`src/rtl/tx_pulse_fifo_pkg.sv`:
```
// Shared sizing helpers for the transmit pulse FIFO.
// Pointer widths are derived from DEPTH via clog2.
package tx_pulse_fifo_pkg;

  localparam int DEF_DATA_W = 8;
  localparam int DEF_DEPTH  = 8;

  function automatic int clog2(input int n);
    int r;
    r = 0;
    while ((1 << r) < n) r++;
    return r;
  endfunction

  function automatic bit depth_ok(input int n);
    return (n >= 2) && ((n & (n - 1)) == 0);
  endfunction

  localparam int DEF_ADDR_W = clog2(DEF_DEPTH);

  typedef logic [DEF_ADDR_W:0] ptr_t;

endpackage

```
`src/rtl/tx_pulse_fifo_mem.sv`:
```
// Register-array storage: synchronous write, asynchronous read.
// No reset; contents are only observable through a non-empty head.
module tx_pulse_fifo_mem #(
  parameter int DATA_WIDTH = 8,
  parameter int DEPTH      = 8,
  parameter int ADDR_W     = 3
) (
  input  logic                  clk_i,
  input  logic                  we_i,
  input  logic [ADDR_W-1:0]     waddr_i,
  input  logic [DATA_WIDTH-1:0] wdata_i,
  input  logic [ADDR_W-1:0]     raddr_i,
  output logic [DATA_WIDTH-1:0] rdata_o
);

  logic [DATA_WIDTH-1:0] mem_q [DEPTH];

  always_ff @(posedge clk_i) begin
    if (we_i) begin
      mem_q[waddr_i] <= wdata_i;
    end
  end

  assign rdata_o = mem_q[raddr_i];

endmodule

```
`src/rtl/tx_pulse_fifo.sv`:
```
// Byte buffer between pulse generator and transmitter.
// Head is always presented; pops come from single-cycle pulses.
module tx_pulse_fifo
  import tx_pulse_fifo_pkg::*;
#(
  parameter int DATA_WIDTH = DEF_DATA_W,
  parameter int DEPTH      = DEF_DEPTH
) (
  input  logic                   i_CLK,
  input  logic                   i_RST,
  input  logic                   i_wr_en,
  input  logic [DATA_WIDTH-1:0]  i_wr_data,
  input  logic                   i_rd_inc,
  output logic [DATA_WIDTH-1:0]  o_rd_data,
  output logic                   o_empty,
  output logic                   o_full,
  output logic [clog2(DEPTH):0]  o_count,
  output logic                   o_ovf_err,
  output logic                   o_udf_err
);

  localparam int ADDR_W = clog2(DEPTH);

  if (!depth_ok(DEPTH)) begin : g_bad_depth
    $error("tx_pulse_fifo: DEPTH must be a power of two >= 2");
  end

  localparam logic [ADDR_W:0] PTR_ONE = {{ADDR_W{1'b0}}, 1'b1};

  logic [ADDR_W:0] wr_ptr_q, wr_ptr_d;
  logic [ADDR_W:0] rd_ptr_q, rd_ptr_d;
  logic            ovf_q, ovf_d;
  logic            udf_q, udf_d;

  logic            empty;
  logic            full;
  logic            wr_acc;
  logic            rd_acc;
  logic [DATA_WIDTH-1:0] head;

  // Flags come only from registered pointers.
  assign empty = (wr_ptr_q == rd_ptr_q);
  assign full  = (wr_ptr_q[ADDR_W-1:0] == rd_ptr_q[ADDR_W-1:0])
               & (wr_ptr_q[ADDR_W] != rd_ptr_q[ADDR_W]);

  assign wr_acc = i_wr_en & ~full;
  assign rd_acc = i_rd_inc & ~empty;

  always_comb begin
    wr_ptr_d = wr_ptr_q;
    rd_ptr_d = rd_ptr_q;
    ovf_d    = ovf_q | (i_wr_en & full);
    udf_d    = udf_q | (i_rd_inc & empty);
    if (wr_acc) begin
      wr_ptr_d = wr_ptr_q + PTR_ONE;
    end
    if (rd_acc) begin
      rd_ptr_d = rd_ptr_q + PTR_ONE;
    end
  end

  always_ff @(posedge i_CLK) begin
    if (i_RST) begin
      wr_ptr_q <= '0;
      rd_ptr_q <= '0;
      ovf_q    <= 1'b0;
      udf_q    <= 1'b0;
    end else begin
      wr_ptr_q <= wr_ptr_d;
      rd_ptr_q <= rd_ptr_d;
      ovf_q    <= ovf_d;
      udf_q    <= udf_d;
    end
  end

  tx_pulse_fifo_mem #(
    .DATA_WIDTH (DATA_WIDTH),
    .DEPTH      (DEPTH),
    .ADDR_W     (ADDR_W)
  ) u_mem (
    .clk_i   (i_CLK),
    .we_i    (wr_acc & ~i_RST),
    .waddr_i (wr_ptr_q[ADDR_W-1:0]),
    .wdata_i (i_wr_data),
    .raddr_i (rd_ptr_q[ADDR_W-1:0]),
    .rdata_o (head)
  );

  assign o_rd_data = empty ? '0 : head;
  assign o_empty   = empty;
  assign o_full    = full;
  assign o_count   = wr_ptr_q - rd_ptr_q;
  assign o_ovf_err = ovf_q;
  assign o_udf_err = udf_q;

endmodule

```
`config.mk`:
```
export PLATFORM = asap7
export DESIGN_NAME = tx_pulse_fifo
export DESIGN_NICKNAME = d
export VERILOG_FILES = /design/src/rtl/tx_pulse_fifo_pkg.sv /design/src/rtl/tx_pulse_fifo_mem.sv /design/src/rtl/tx_pulse_fifo.sv
export SDC_FILE = /design/constraint.sdc
export NUM_CORES = 1
export LEC_CHECK = 0
export ABC_AREA = 1
export BUFFER_PORTS_ARGS = -buffer_cell BUFx2_ASAP7_75t_R
export CORE_UTILIZATION = 65
export CORNER = TC
export DETAILED_ROUTE_END_ITERATION = 10
export GPL_ROUTABILITY_DRIVEN = 1
export GPL_TIMING_DRIVEN = 0
export PLACE_DENSITY_LB_ADDON = 0.3
export SETUP_SLACK_MARGIN = 5.0
export SLEW_MARGIN = 20
export SYNTH_ARGS = -nofsm -noshare
export SYNTH_HDL_FRONTEND = slang
export SYNTH_SLANG_ARGS = --single-unit
```
`constraint.sdc`:
```
# times in ps, capacitances in fF
create_clock -name i_CLK -period 780 [get_ports i_CLK]
set_clock_uncertainty 20 [all_clocks]
set_input_delay 39 -clock i_CLK [delete_from_list [all_inputs] [get_ports i_CLK]]
set_output_delay 39 -clock i_CLK [all_outputs]
set_load 0.5 [all_outputs]
```
==> results.yml, run 1 <==
global_route:
  grt_max_degree: 12
  grt_pass1_wl_mm: 2.00
  grtUsageTotal_pct: 10.5
  grt-ovfl-total: 0
  grt_pass1_vias: 4266
sta:
  timing.fmax_mhz: 2460
  worst_slack_ps: 373
  finalSetupViolCount: 0
  max_slew.worst_pin.slew_ps: 123
  hold_viol: 0
  slew_viol_final: 0
  relSlewSlack_pct: 61.4
  setup-tns-final_ps: 0
  rsz0062_at_grt: "no"
  period_needed_ps: 407
  period_share_pct: 52.2
drt:
  wl_per_cell_um: 1.93
  drc_errors: 0
  drtPass1Iterations: 6
  vias: 4407
  drt_wl_total_mm: 1.25
  drtAntennaViolNets: 0
  vias_per_cell: 6.78
  drtIter0Drc: 64
worst_setup_path:
  r2r_start: "wr_ptr_q[1]"
  r2r-end: "u_mem.mem_q[1][0]"
  worst_setup_path_start_kind: "register"
  cp_top_family: "simple AND/OR/NAND/NOR gates"
  critPathArrivalTime_ps: 348
  max_stage_delay_ps: 69
  path_class: "reg2out"
  r2r_setup_slack_ps: 430
  reg2regPathDepth: 9
  worst-path-buf-inv: 2
  critical_path_required_ps: 721
  endpoint_kind: "output pin"
  critPathSlowestCell: "DFFHQNx1"
  path_cells: "BUFx3 > XNOR2x1 > NAND3x2 > NOR2x1 > AOI21x1 > BUFx2"
  crit_fanout: 10
yosys:
  ys_dominant_reg_cell: "DFFHQNx1"
  ys_types: 27
  yosysTopAreaCell: "DFFHQNx1"
  ys_seq_elements: 77
  synthCells: 530
  yosysSeqAreaShare_pct: 33.3
  synth_common_cells: "AO21x1 (84), DFFHQNx1 (77), INVx1 (74)"
  synth_area_leaders: "DFFHQNx1 (33%), NAND3x1 (13%), OAI21x1 (12%)"
  yosys_warnings: 1
  yosysTopAreaCellShare_pct: 33.3
  syn_nets: 544
  synth_area_um2: 67.5
  synthArstFlopShare_pct: 0
  yosysMostFrequentCell: "AO21x1"
  synth.avg_cell_area_um2: 0.127
floorplan:
  std_cell_rows: 37
  die_w_um: 12.2
  die_area_um2: 149
  io_pins: 28
  die_h_um: 12.2
  start_util_pct: 66.5
  core-area_um2: 101
outcome:
  status: "finished, final reports clean"
finish:
  nFillCells: 536
  nNetsFinal: 588
  num_antenna_cells: 0
  design_area_um2: 73.2
  syn_to_final_growth_pct: 8.49
  seqCellArea_um2: 22.5
  fin_util_pct: 72.2
  drive_above_1_share_pct: 19.6
  multiInputGateArea_um2: 38.0
place:
  place_ws_ps: 435
  port_buffers: 18
  gp_congestion: 0.594
  dpl-instance-area_um2: 70.9
  hpwlAfterDp_um: 954
clock_tree:
  insertion_delay_ps: 66
  htreeDepth: 3
  clk_pin_slew_ps: 35
  cts.hold.buffers_added: 12
  clkSinkCount: 77
  cts_buffer_depth: 2
  root_buffer: "BUFx2"
  post-cts-setup-buffers: 0
  cts_resized: 0
  cts_buffers: 9
  cts_tree: "done"
hold_path:
  hold_path.class: "in2reg"
  hp-start: "i_RST"
  whs_path_depth: 5
  min_delay_worst_endpoint: "wr_ptr_q[1]"
pwr:
  p_leak_uw: 0.0609
  total_power_uw: 323
  powerDensity_nw_per_um2: 4410
  ir_drop_v: 0.00179
flow_run:
  drv_cap: 0
-- worst register-to-register path, delay by kind of cell (launching register included) --
kind,cells,stage delay [ps]
buffers and inverters,3,101
AND/OR/NAND/NOR,4,101
flip-flops,1,69
XOR/XNOR,1,31
AO/OA/AOI/OAI,1,16
-- report_power, final --
part / total [uW] / switching (uW) / internal, uW
Combinational: 106 / 59.6 / 46.3
Clock: 61.1 / 39.0 / 22.1
Sequential: 156 / 10.5 / 145
Total: 323 / 109 / 214
-- kinds of logic after synthesis --
group           synth area share, %
flops                          33.3
buf+inv                        10.5
compound gates                 25.0
fa+ha+maj                     0.605
simple gates                   28.9
xor+xnor                       1.71
-- registers in the layout, summed over array words and instances (netlist names), named ones only --
signal and flops:
o_udf_err 1, rd_ptr_q 4, wr_ptr_q 4, u_mem.mem_q 64, o_ovf_err 1
-- area by class of cell --
class | count | area share, %
multi-input cells | 338 | 51.8
flip-flops and latches | 77 | 30.7
plain buffers | 37 | 4.92
inverters | 78 | 4.74
repair buffers | 33 | 3.29
well taps | 74 | 2.95
clock buffers | 12 | 1.49
clock inverters | 1 | 0.0996
-- cells in the final DEF, fill, tap and decap left out --
cell,instances
AND2x2,3
AND3x1,3
AO21x1,84
AOI21x1,12
BUFx10,1
BUFx12f,1
BUFx2,65
BUFx3,3
BUFx4f,4
BUFx6f,8
DFFHQNx1,77
FAx1,2
INVx1,74
INVx2,4
INVx3,1
NAND2x1,63
NAND2x2,11
NAND3x1,56
NAND3x2,1
NOR2x1,18
NOR2x2,4
NOR3x1,1
OA21x2,1
OAI21x1,69
OR2x2,1
OR3x1,2
XNOR2x1,2
XNOR2x2,3
XOR2x2,2
-- per-stage QoR --
step | hold WS, ps | instances
after global routing | 3.54 | 650
after CTS | 1.03 | 647
after detailed placement | 31.7 | 622
final | 8.28 | 650
after floorplan | 30.2 | 530
after global placement | 31.3 | 622
-- worst max path at each step --
stage | startpoint | cells past startpoint | endpoint
4_1_cts | wr_ptr_q[1] | 6 | o_rd_data[2]
6_report | wr_ptr_q[1] | 6 | o_rd_data[2]
3_5_place_dp | wr_ptr_q[1] | 9 | u_mem.mem_q[1][2]
5_1_grt | wr_ptr_q[1] | 6 | o_rd_data[1]
2_1_floorplan | wr_ptr_q[1] | 9 | u_mem.mem_q[5][0]
3_3_place_gp | wr_ptr_q[1] | 9 | u_mem.mem_q[5][0]
-- routing by layer --
layer,vias up,routed length (um),global-route usage (%)
M7,-,0,0
M6,0,0,0
M5,0,37,3.21
M4,35,94,2.41
M3,217,644,21.9
M2,2370,476,23.7
M1,1785,-,-
Note: power is estimated with default switching activity, not from simulation.
==> run 2: changes to the inputs <==
--- a/config.mk
+++ b/config.mk
@@ -5,9 +5,9 @@
 export SDC_FILE = /design/constraint.sdc
 export NUM_CORES = 1
 export LEC_CHECK = 0
-export ABC_AREA = 1
+export ABC_AREA = 0
 export BUFFER_PORTS_ARGS = -buffer_cell BUFx2_ASAP7_75t_R
-export CORE_UTILIZATION = 65
+export CORE_UTILIZATION = 60
 export CORNER = TC
 export DETAILED_ROUTE_END_ITERATION = 10
 export GPL_ROUTABILITY_DRIVEN = 1
==> constraint.sdc (replaced) <==
# times in ps, capacitances in fF
create_clock -name i_CLK -period 405 [get_ports i_CLK]
set_clock_uncertainty 20 [all_clocks]
set_input_delay 20.25 -clock i_CLK [delete_from_list [all_inputs] [get_ports i_CLK]]
set_output_delay 20.25 -clock i_CLK [all_outputs]
set_load 0.5 [all_outputs]
==> results.yml, run 2 <==
floorplan:
  core-area_um2: 90.8
  die_h_um: 11.7
  io_pins: 28
  die_area_um2: 136
  start_util_pct: 61.7
  die_w_um: 11.7
  std_cell_rows: 35
sta:
  setup-tns-final_ps: 0
  timing.fmax_mhz: 2680
  rsz0062_at_grt: "no"
  relSlewSlack_pct: 71.0
  slew_viol_final: 0
  finalSetupViolCount: 0
  max_slew.worst_pin.slew_ps: 92.7
  period_needed_ps: 373
  period_share_pct: 92.2
  hold_viol: 0
place:
  gp_congestion: 0.585
  hpwlAfterDp_um: 809
  dpl-instance-area_um2: 60.0
  port_buffers: 26
hold_path:
  whs_path_depth: 5
  min_delay_worst_endpoint: "o_udf_err"
  hp-start: "i_rd_inc"
  hold_path.class: "in2reg"
yosys:
  yosysSeqAreaShare_pct: 40.1
  synthCells: 461
  yosys_warnings: 1
  synth-simple-area-share_pct: 22.7
  yosysTopAreaCellShare_pct: 40.1
  synth_comb_area_leader: "compound AO/OA/AOI/OAI gates"
  ys_types: 30
  synthXorXnorAreaFrac_pct: 1.74
  synth.avg_cell_area_um2: 0.122
  synth_compound_area_share_pct: 23.6
  synth_common_cells: "DFFHQNx1 (77), INVx1 (77), OA21x2 (57)"
  syn_nets: 475
  yosysTopAreaCell: "DFFHQNx1"
  synthArstFlopShare_pct: 0
  synthAdderAreaFrac_pct: 0.729
  ys_dominant_reg_cell: "DFFHQNx1"
  synth_area_leaders: "DFFHQNx1 (40%), OA21x2 (10%), AO21x1 (7.0%)"
  ys_seq_elements: 77
  synth_area_um2: 56.0
worst_setup_path:
  path_class: "reg2out"
  reg2regPathDepth: 8
  critical_path_required_ps: 365
  critPathArrivalTime_ps: 333
  r2r_start: "wr_ptr_q[1]"
  r2r-end: "rd_ptr_q[1]"
  worst_setup_path_start_kind: "register"
  endpoint_kind: "output pin"
  r2r_setup_slack_ps: 70
  crit_fanout: 10
clock_tree:
  root_buffer: "BUFx2"
  clk_pin_slew_ps: 37
  htreeDepth: 3
  insertion_delay_ps: 64
  clkSinkCount: 77
  cts_tree: "done"
  cts_buffers: 9
  post-cts-setup-buffers: 0
  cts_buffer_depth: 2
pwr:
  powerDensity_nw_per_um2: 9730
  clkPwrFrac_pct: 23.5
  ir_drop_v: 0.00353
  comb_power_share_pct: 27.5
  switching_power_uw: 171
  pwr-share-seq_pct: 49.0
  p_sw_share_pct: 27.5
  p_int_uw: 452
  p_leak_uw: 0.0619
drt:
  wl_m4_um: 139
  drt_wl_total_mm: 1.18
  vias_per_cell: 6.99
  drc_errors: 0
  route.m3.wl_um: 582
  drtAntennaViolNets: 0
  drtPass1Iterations: 4
  wl_per_cell_um: 1.96
  vias: 4224
  drtIter0Drc: 90
  m2Wirelength_um: 432
finish:
  drive_above_1_share_pct: 38.8
  nFillCells: 452
  nNetsFinal: 545
  top_regs: "u_mem.mem_q (64), rd_ptr_q (4), wr_ptr_q (4)"
  final_common_cell: "BUFx2"
  mostFrequentLayoutCells: "BUFx2 (85), INVx1 (77), DFFHQNx1 (77)"
  largest_register_ff_count: 64
  top_register: "u_mem.mem_q"
  syn_to_final_growth_pct: 14.3
  design_area_um2: 64.0
  num_antenna_cells: 0
outcome:
  status: "finished, final reports clean"
flow_run:
  drv_cap: 0
global_route:
  grtUsageTotal_pct: 11.0
  grt_pass1_vias: 3934
  grt_max_degree: 13
  grt-ovfl-total: 0
  grt_pass1_wl_mm: 1.90
## run 2: routing by layer
metal / vias to the layer above / global-route usage (%) / share of wire (%)
M4: 29 / 2.01 / 12
M3: 315 / 22.3 / 49
M7: - / 0 / 0
M5: 0 / 3.09 / 2.5
M2: 2214 / 26.1 / 37
M1: 1666 / - / -
M6: 0 / 0 / 0
## run 2: metrics by stage
stage                     power [uW]  hold WS (ps)  setup slack [ps]  util [%]  std cells
after global routing             639          3.30              18.8      70.5        604
after CTS                        622          5.76              31.5      70.5        604
after global placement           477          40.3              87.4      66.0        557
after floorplan                  447          11.1               103         -        461
after detailed placement         480          42.0              86.5      66.0        557
final                            623          7.34              31.5      70.5        604
## run 2: worst max-delay path by stage
| stage | startpoint | to | depth (start not counted) | slack, ps |
|---|---|---|---|---|
| 6_report | wr_ptr_q[1] | o_rd_data[7] | 6 | 32 |
| 5_1_grt | wr_ptr_q[1] | o_rd_data[4] | 6 | 19 |
| 4_1_cts | wr_ptr_q[1] | o_rd_data[6] | 6 | 32 |
| 3_5_place_dp | wr_ptr_q[1] | u_mem.mem_q[3][0] | 7 | 86 |
| 3_3_place_gp | wr_ptr_q[1] | u_mem.mem_q[3][1] | 7 | 87 |
| 2_1_floorplan | wr_ptr_q[1] | u_mem.mem_q[3][0] | 7 | 103 |
## run 2: cells by family after synthesis
kind of cell | count (synthesis)
adders and majority gates | 2
DFF | 77
AOI/OAI and AO/OA | 133
buffers and inverters | 106
and+or+nand+nor | 137
xor gates and xnor gates | 6
## run 2: worst max-delay path, stage by stage (launching register included)
cell	delay, ps
DFFHQNx1	67
BUFx2	38
XOR2x2	33
OR4x1	47
BUFx2	36
OA21x2	25
BUFx2	18
## run 2: what timing repair did
item,in CTS,in global routing
resized for setup,0,0
endpoints found under the hold margin,74,0
hold buffers,33,0
## run 2: area by class of cell
type,count,area (um^2),share of cell area [%]
multi-input combinational,278,27.3,42.7
sequential,77,22.5,35.1
timing repair buffer,59,4.30,6.72
inverter,80,3.57,5.58
buffer,26,2.67,4.17
tap,70,2.04,3.19
clock buffer,12,1.50,2.35
clock inverter,2,0.146,0.228
## run 2: power by group through the flow
stage / registers, uW / clock network [uW] / logic (uW)
detailed placement: 316 / 0 / 164
CTS: 306 / 146 / 170
floorplan: 314 / 0 / 133
finish: 305 / 146 / 171
global route: 307 / 152 / 180
global placement: 315 / 0 / 162
==> run 3: changes to the inputs <==
--- a/config.mk
+++ b/config.mk
@@ -7,7 +7,7 @@
 export LEC_CHECK = 0
 export ABC_AREA = 0
 export BUFFER_PORTS_ARGS = -buffer_cell BUFx2_ASAP7_75t_R
-export CORE_UTILIZATION = 60
+export CORE_UTILIZATION = 55
 export CORNER = TC
 export DETAILED_ROUTE_END_ITERATION = 10
 export GPL_ROUTABILITY_DRIVEN = 1
==> constraint.sdc (replaced) <==
# times in ps, capacitances in fF
create_clock -name i_CLK -period 340 [get_ports i_CLK]
set_clock_uncertainty 20 [all_clocks]
set_input_delay 17 -clock i_CLK [delete_from_list [all_inputs] [get_ports i_CLK]]
set_output_delay 17 -clock i_CLK [all_outputs]
set_load 0.5 [all_outputs]
==> results.yml, run 3 (synthesis results as in run 2) <==
finish:
  final_common_cell: "DFFHQNx1"
  nNetsFinal: 552
  syn_to_final_growth_pct: 17.6
  mostFrequentLayoutCells: "DFFHQNx1 (77), INVx1 (76), BUFx2 (61)"
  largest_register_ff_count: 64
  fin_cells: 617
  top_register: "u_mem.mem_q"
  design_area_um2: 65.9
  num_antenna_cells: 0
  drive_above_1_share_pct: 40.1
  nFillCells: 531
  top_regs: "u_mem.mem_q (64), rd_ptr_q (4), wr_ptr_q (4)"
drt:
  drtIter0Drc: 101
  wl_m4_um: 115
  route.m3.wl_um: 587
  wl_per_cell_um: 1.92
  drt_wl_total_mm: 1.19
  m2Wirelength_um: 454
  vias_per_cell: 6.84
  drc_errors: 0
  drtPass1Iterations: 4
  drtAntennaViolNets: 0
  vias: 4222
sta:
  timing.fmax_mhz: 2970
  finalSetupViolCount: 0
  period_share_pct: 99.0
  period_needed_ps: 336
  rsz0062_at_grt: "yes"
  setup-tns-final_ps: 0
  hold_viol: 0
  slew_viol_final: 0
  relSlewSlack_pct: 71.9
  max_slew.worst_pin.slew_ps: 89.9
floorplan:
  core-area_um2: 100
  start_util_pct: 55.8
  die_h_um: 12.1
  die_w_um: 12.1
  die_area_um2: 146
  io_pins: 28
  std_cell_rows: 37
global_route:
  grtUsageTotal_pct: 9.97
  grt_pass1_vias: 3946
  grtUsagem3_pct: 20.3
  grt_util_m4_pct: 2.16
  grt-ovfl-total: 0
  grt_use_m2_pct: 23.1
  busiest_layer: "M2"
  grt_pass1_wl_mm: 1.87
  grt_max_degree: 13
clock_tree:
  clk_pin_slew_ps: 39
  htreeDepth: 3
  root_buffer: "BUFx2"
  cts_buffer_depth: 2
  cts_tree: "done"
  clkSinkCount: 77
  cts_buffers: 9
  insertion_delay_ps: 67
worst_setup_path:
  path_class: "reg2out"
  path_cells: "BUFx3 > XNOR2x1 > INVx2 > OR4x1 > BUFx6f > OA21x2 > BUFx3"
  worst_setup_path_start_kind: "register"
  crit_fanout: 9
  critical_path_required_ps: 303
  crit_top_cell: "BUFx3"
  critPathArrivalTime_ps: 299
  max_stage_delay_ps: 66
  critPathSlowestCell: "DFFHQNx1"
  endpoint_kind: "output pin"
flow_run:
  drv_cap: 0
hold_path:
  hold_path.class: "in2reg"
place:
  dpl-instance-area_um2: 60.1
  placedCellCount: 561
  gp_congestion: 0.572
  hpwlAfterDp_um: 817
  port_buffers: 26
pwr:
  total_power_uw: 760
  p_leak_uw: 0.0665
  powerDensity_nw_per_um2: 11500
  ir_drop_v: 0.00449
outcome:
  status: "finished, final reports clean"
==> run 3: what timing repair did <==
action / in CTS / in global routing
endpoints found under the setup margin: 11 / 13
pin swaps: 4 / 3
setup buffers: 7 / 6
hold buffers: 27 / 0
resized for setup: 17 / 15
hold endpoints to repair: 75 / 0
==> run 3: final cells by class <==
cell class                      count  area, um^2  share of cell area (%)
Multi-Input combinational cell    278        27.4                    41.6
Sequential cell                    77        22.5                    34.1
Timing Repair Buffer               66        5.21                    7.90
Inverter                           80        3.60                    5.47
Buffer                             26        3.31                    5.03
Tap cell                           74        2.16                    3.28
Clock buffer                       15        1.68                    2.55
Clock inverter                      1      0.0729                   0.111
==> run 3: final timing paths <==
kind	startpoint	endpoint	slack, ps	cells after the start
setup / recovery	rd_ptr_q[0]	o_rd_data[6]	4	7
hold reg to reg	u_mem.mem_q[2][7]	u_mem.mem_q[2][7]	44	2
setup reg to reg	rd_ptr_q[0]	u_mem.mem_q[5][0]	9	9
hold / removal	i_wr_data[6]	u_mem.mem_q[1][6]	4	5
==> run 3: where the power goes <==
part,internal [uW],leakage [uW],switching (uW)
Combinational,127,0.0470,92.1
Sequential,340,0.0174,23.0
Clock,83.2,0.00209,94.0
Total,551,0.0665,209
==> run 3: critical path, delay by kind of cell (launching register included) <==
| family | cells | cell delay [ps] |
|---|---|---|
| XOR/XNOR | 1 | 23 |
| AND/OR/NAND/NOR | 1 | 41 |
| buffers and inverters | 4 | 80 |
| flip-flops | 1 | 66 |
| AO/OA/AOI/OAI | 1 | 20 |
==> run 3: per-stage QoR <==
| step | setup WS [ps] | util [%] | hold slack (ps) |
|---|---|---|---|
| after detailed placement | 21.8 | 59.9 | 37.1 |
| after global routing | -7.31 | 65.6 | 0.404 |
| final | 3.54 | 65.6 | 3.95 |
| after global placement | 22.4 | 59.9 | 36.5 |
| after floorplan | 38.4 | - | 7.84 |
| after CTS | 5.27 | 64.7 | 1.16 |
==> run 3: layer usage <==
layer	vias up	share of wire, %
M1	1682	-
M2	2254	38
M3	260	49
M4	26	9.7
M5	0	2.4
M6	0	0
M7	-	0
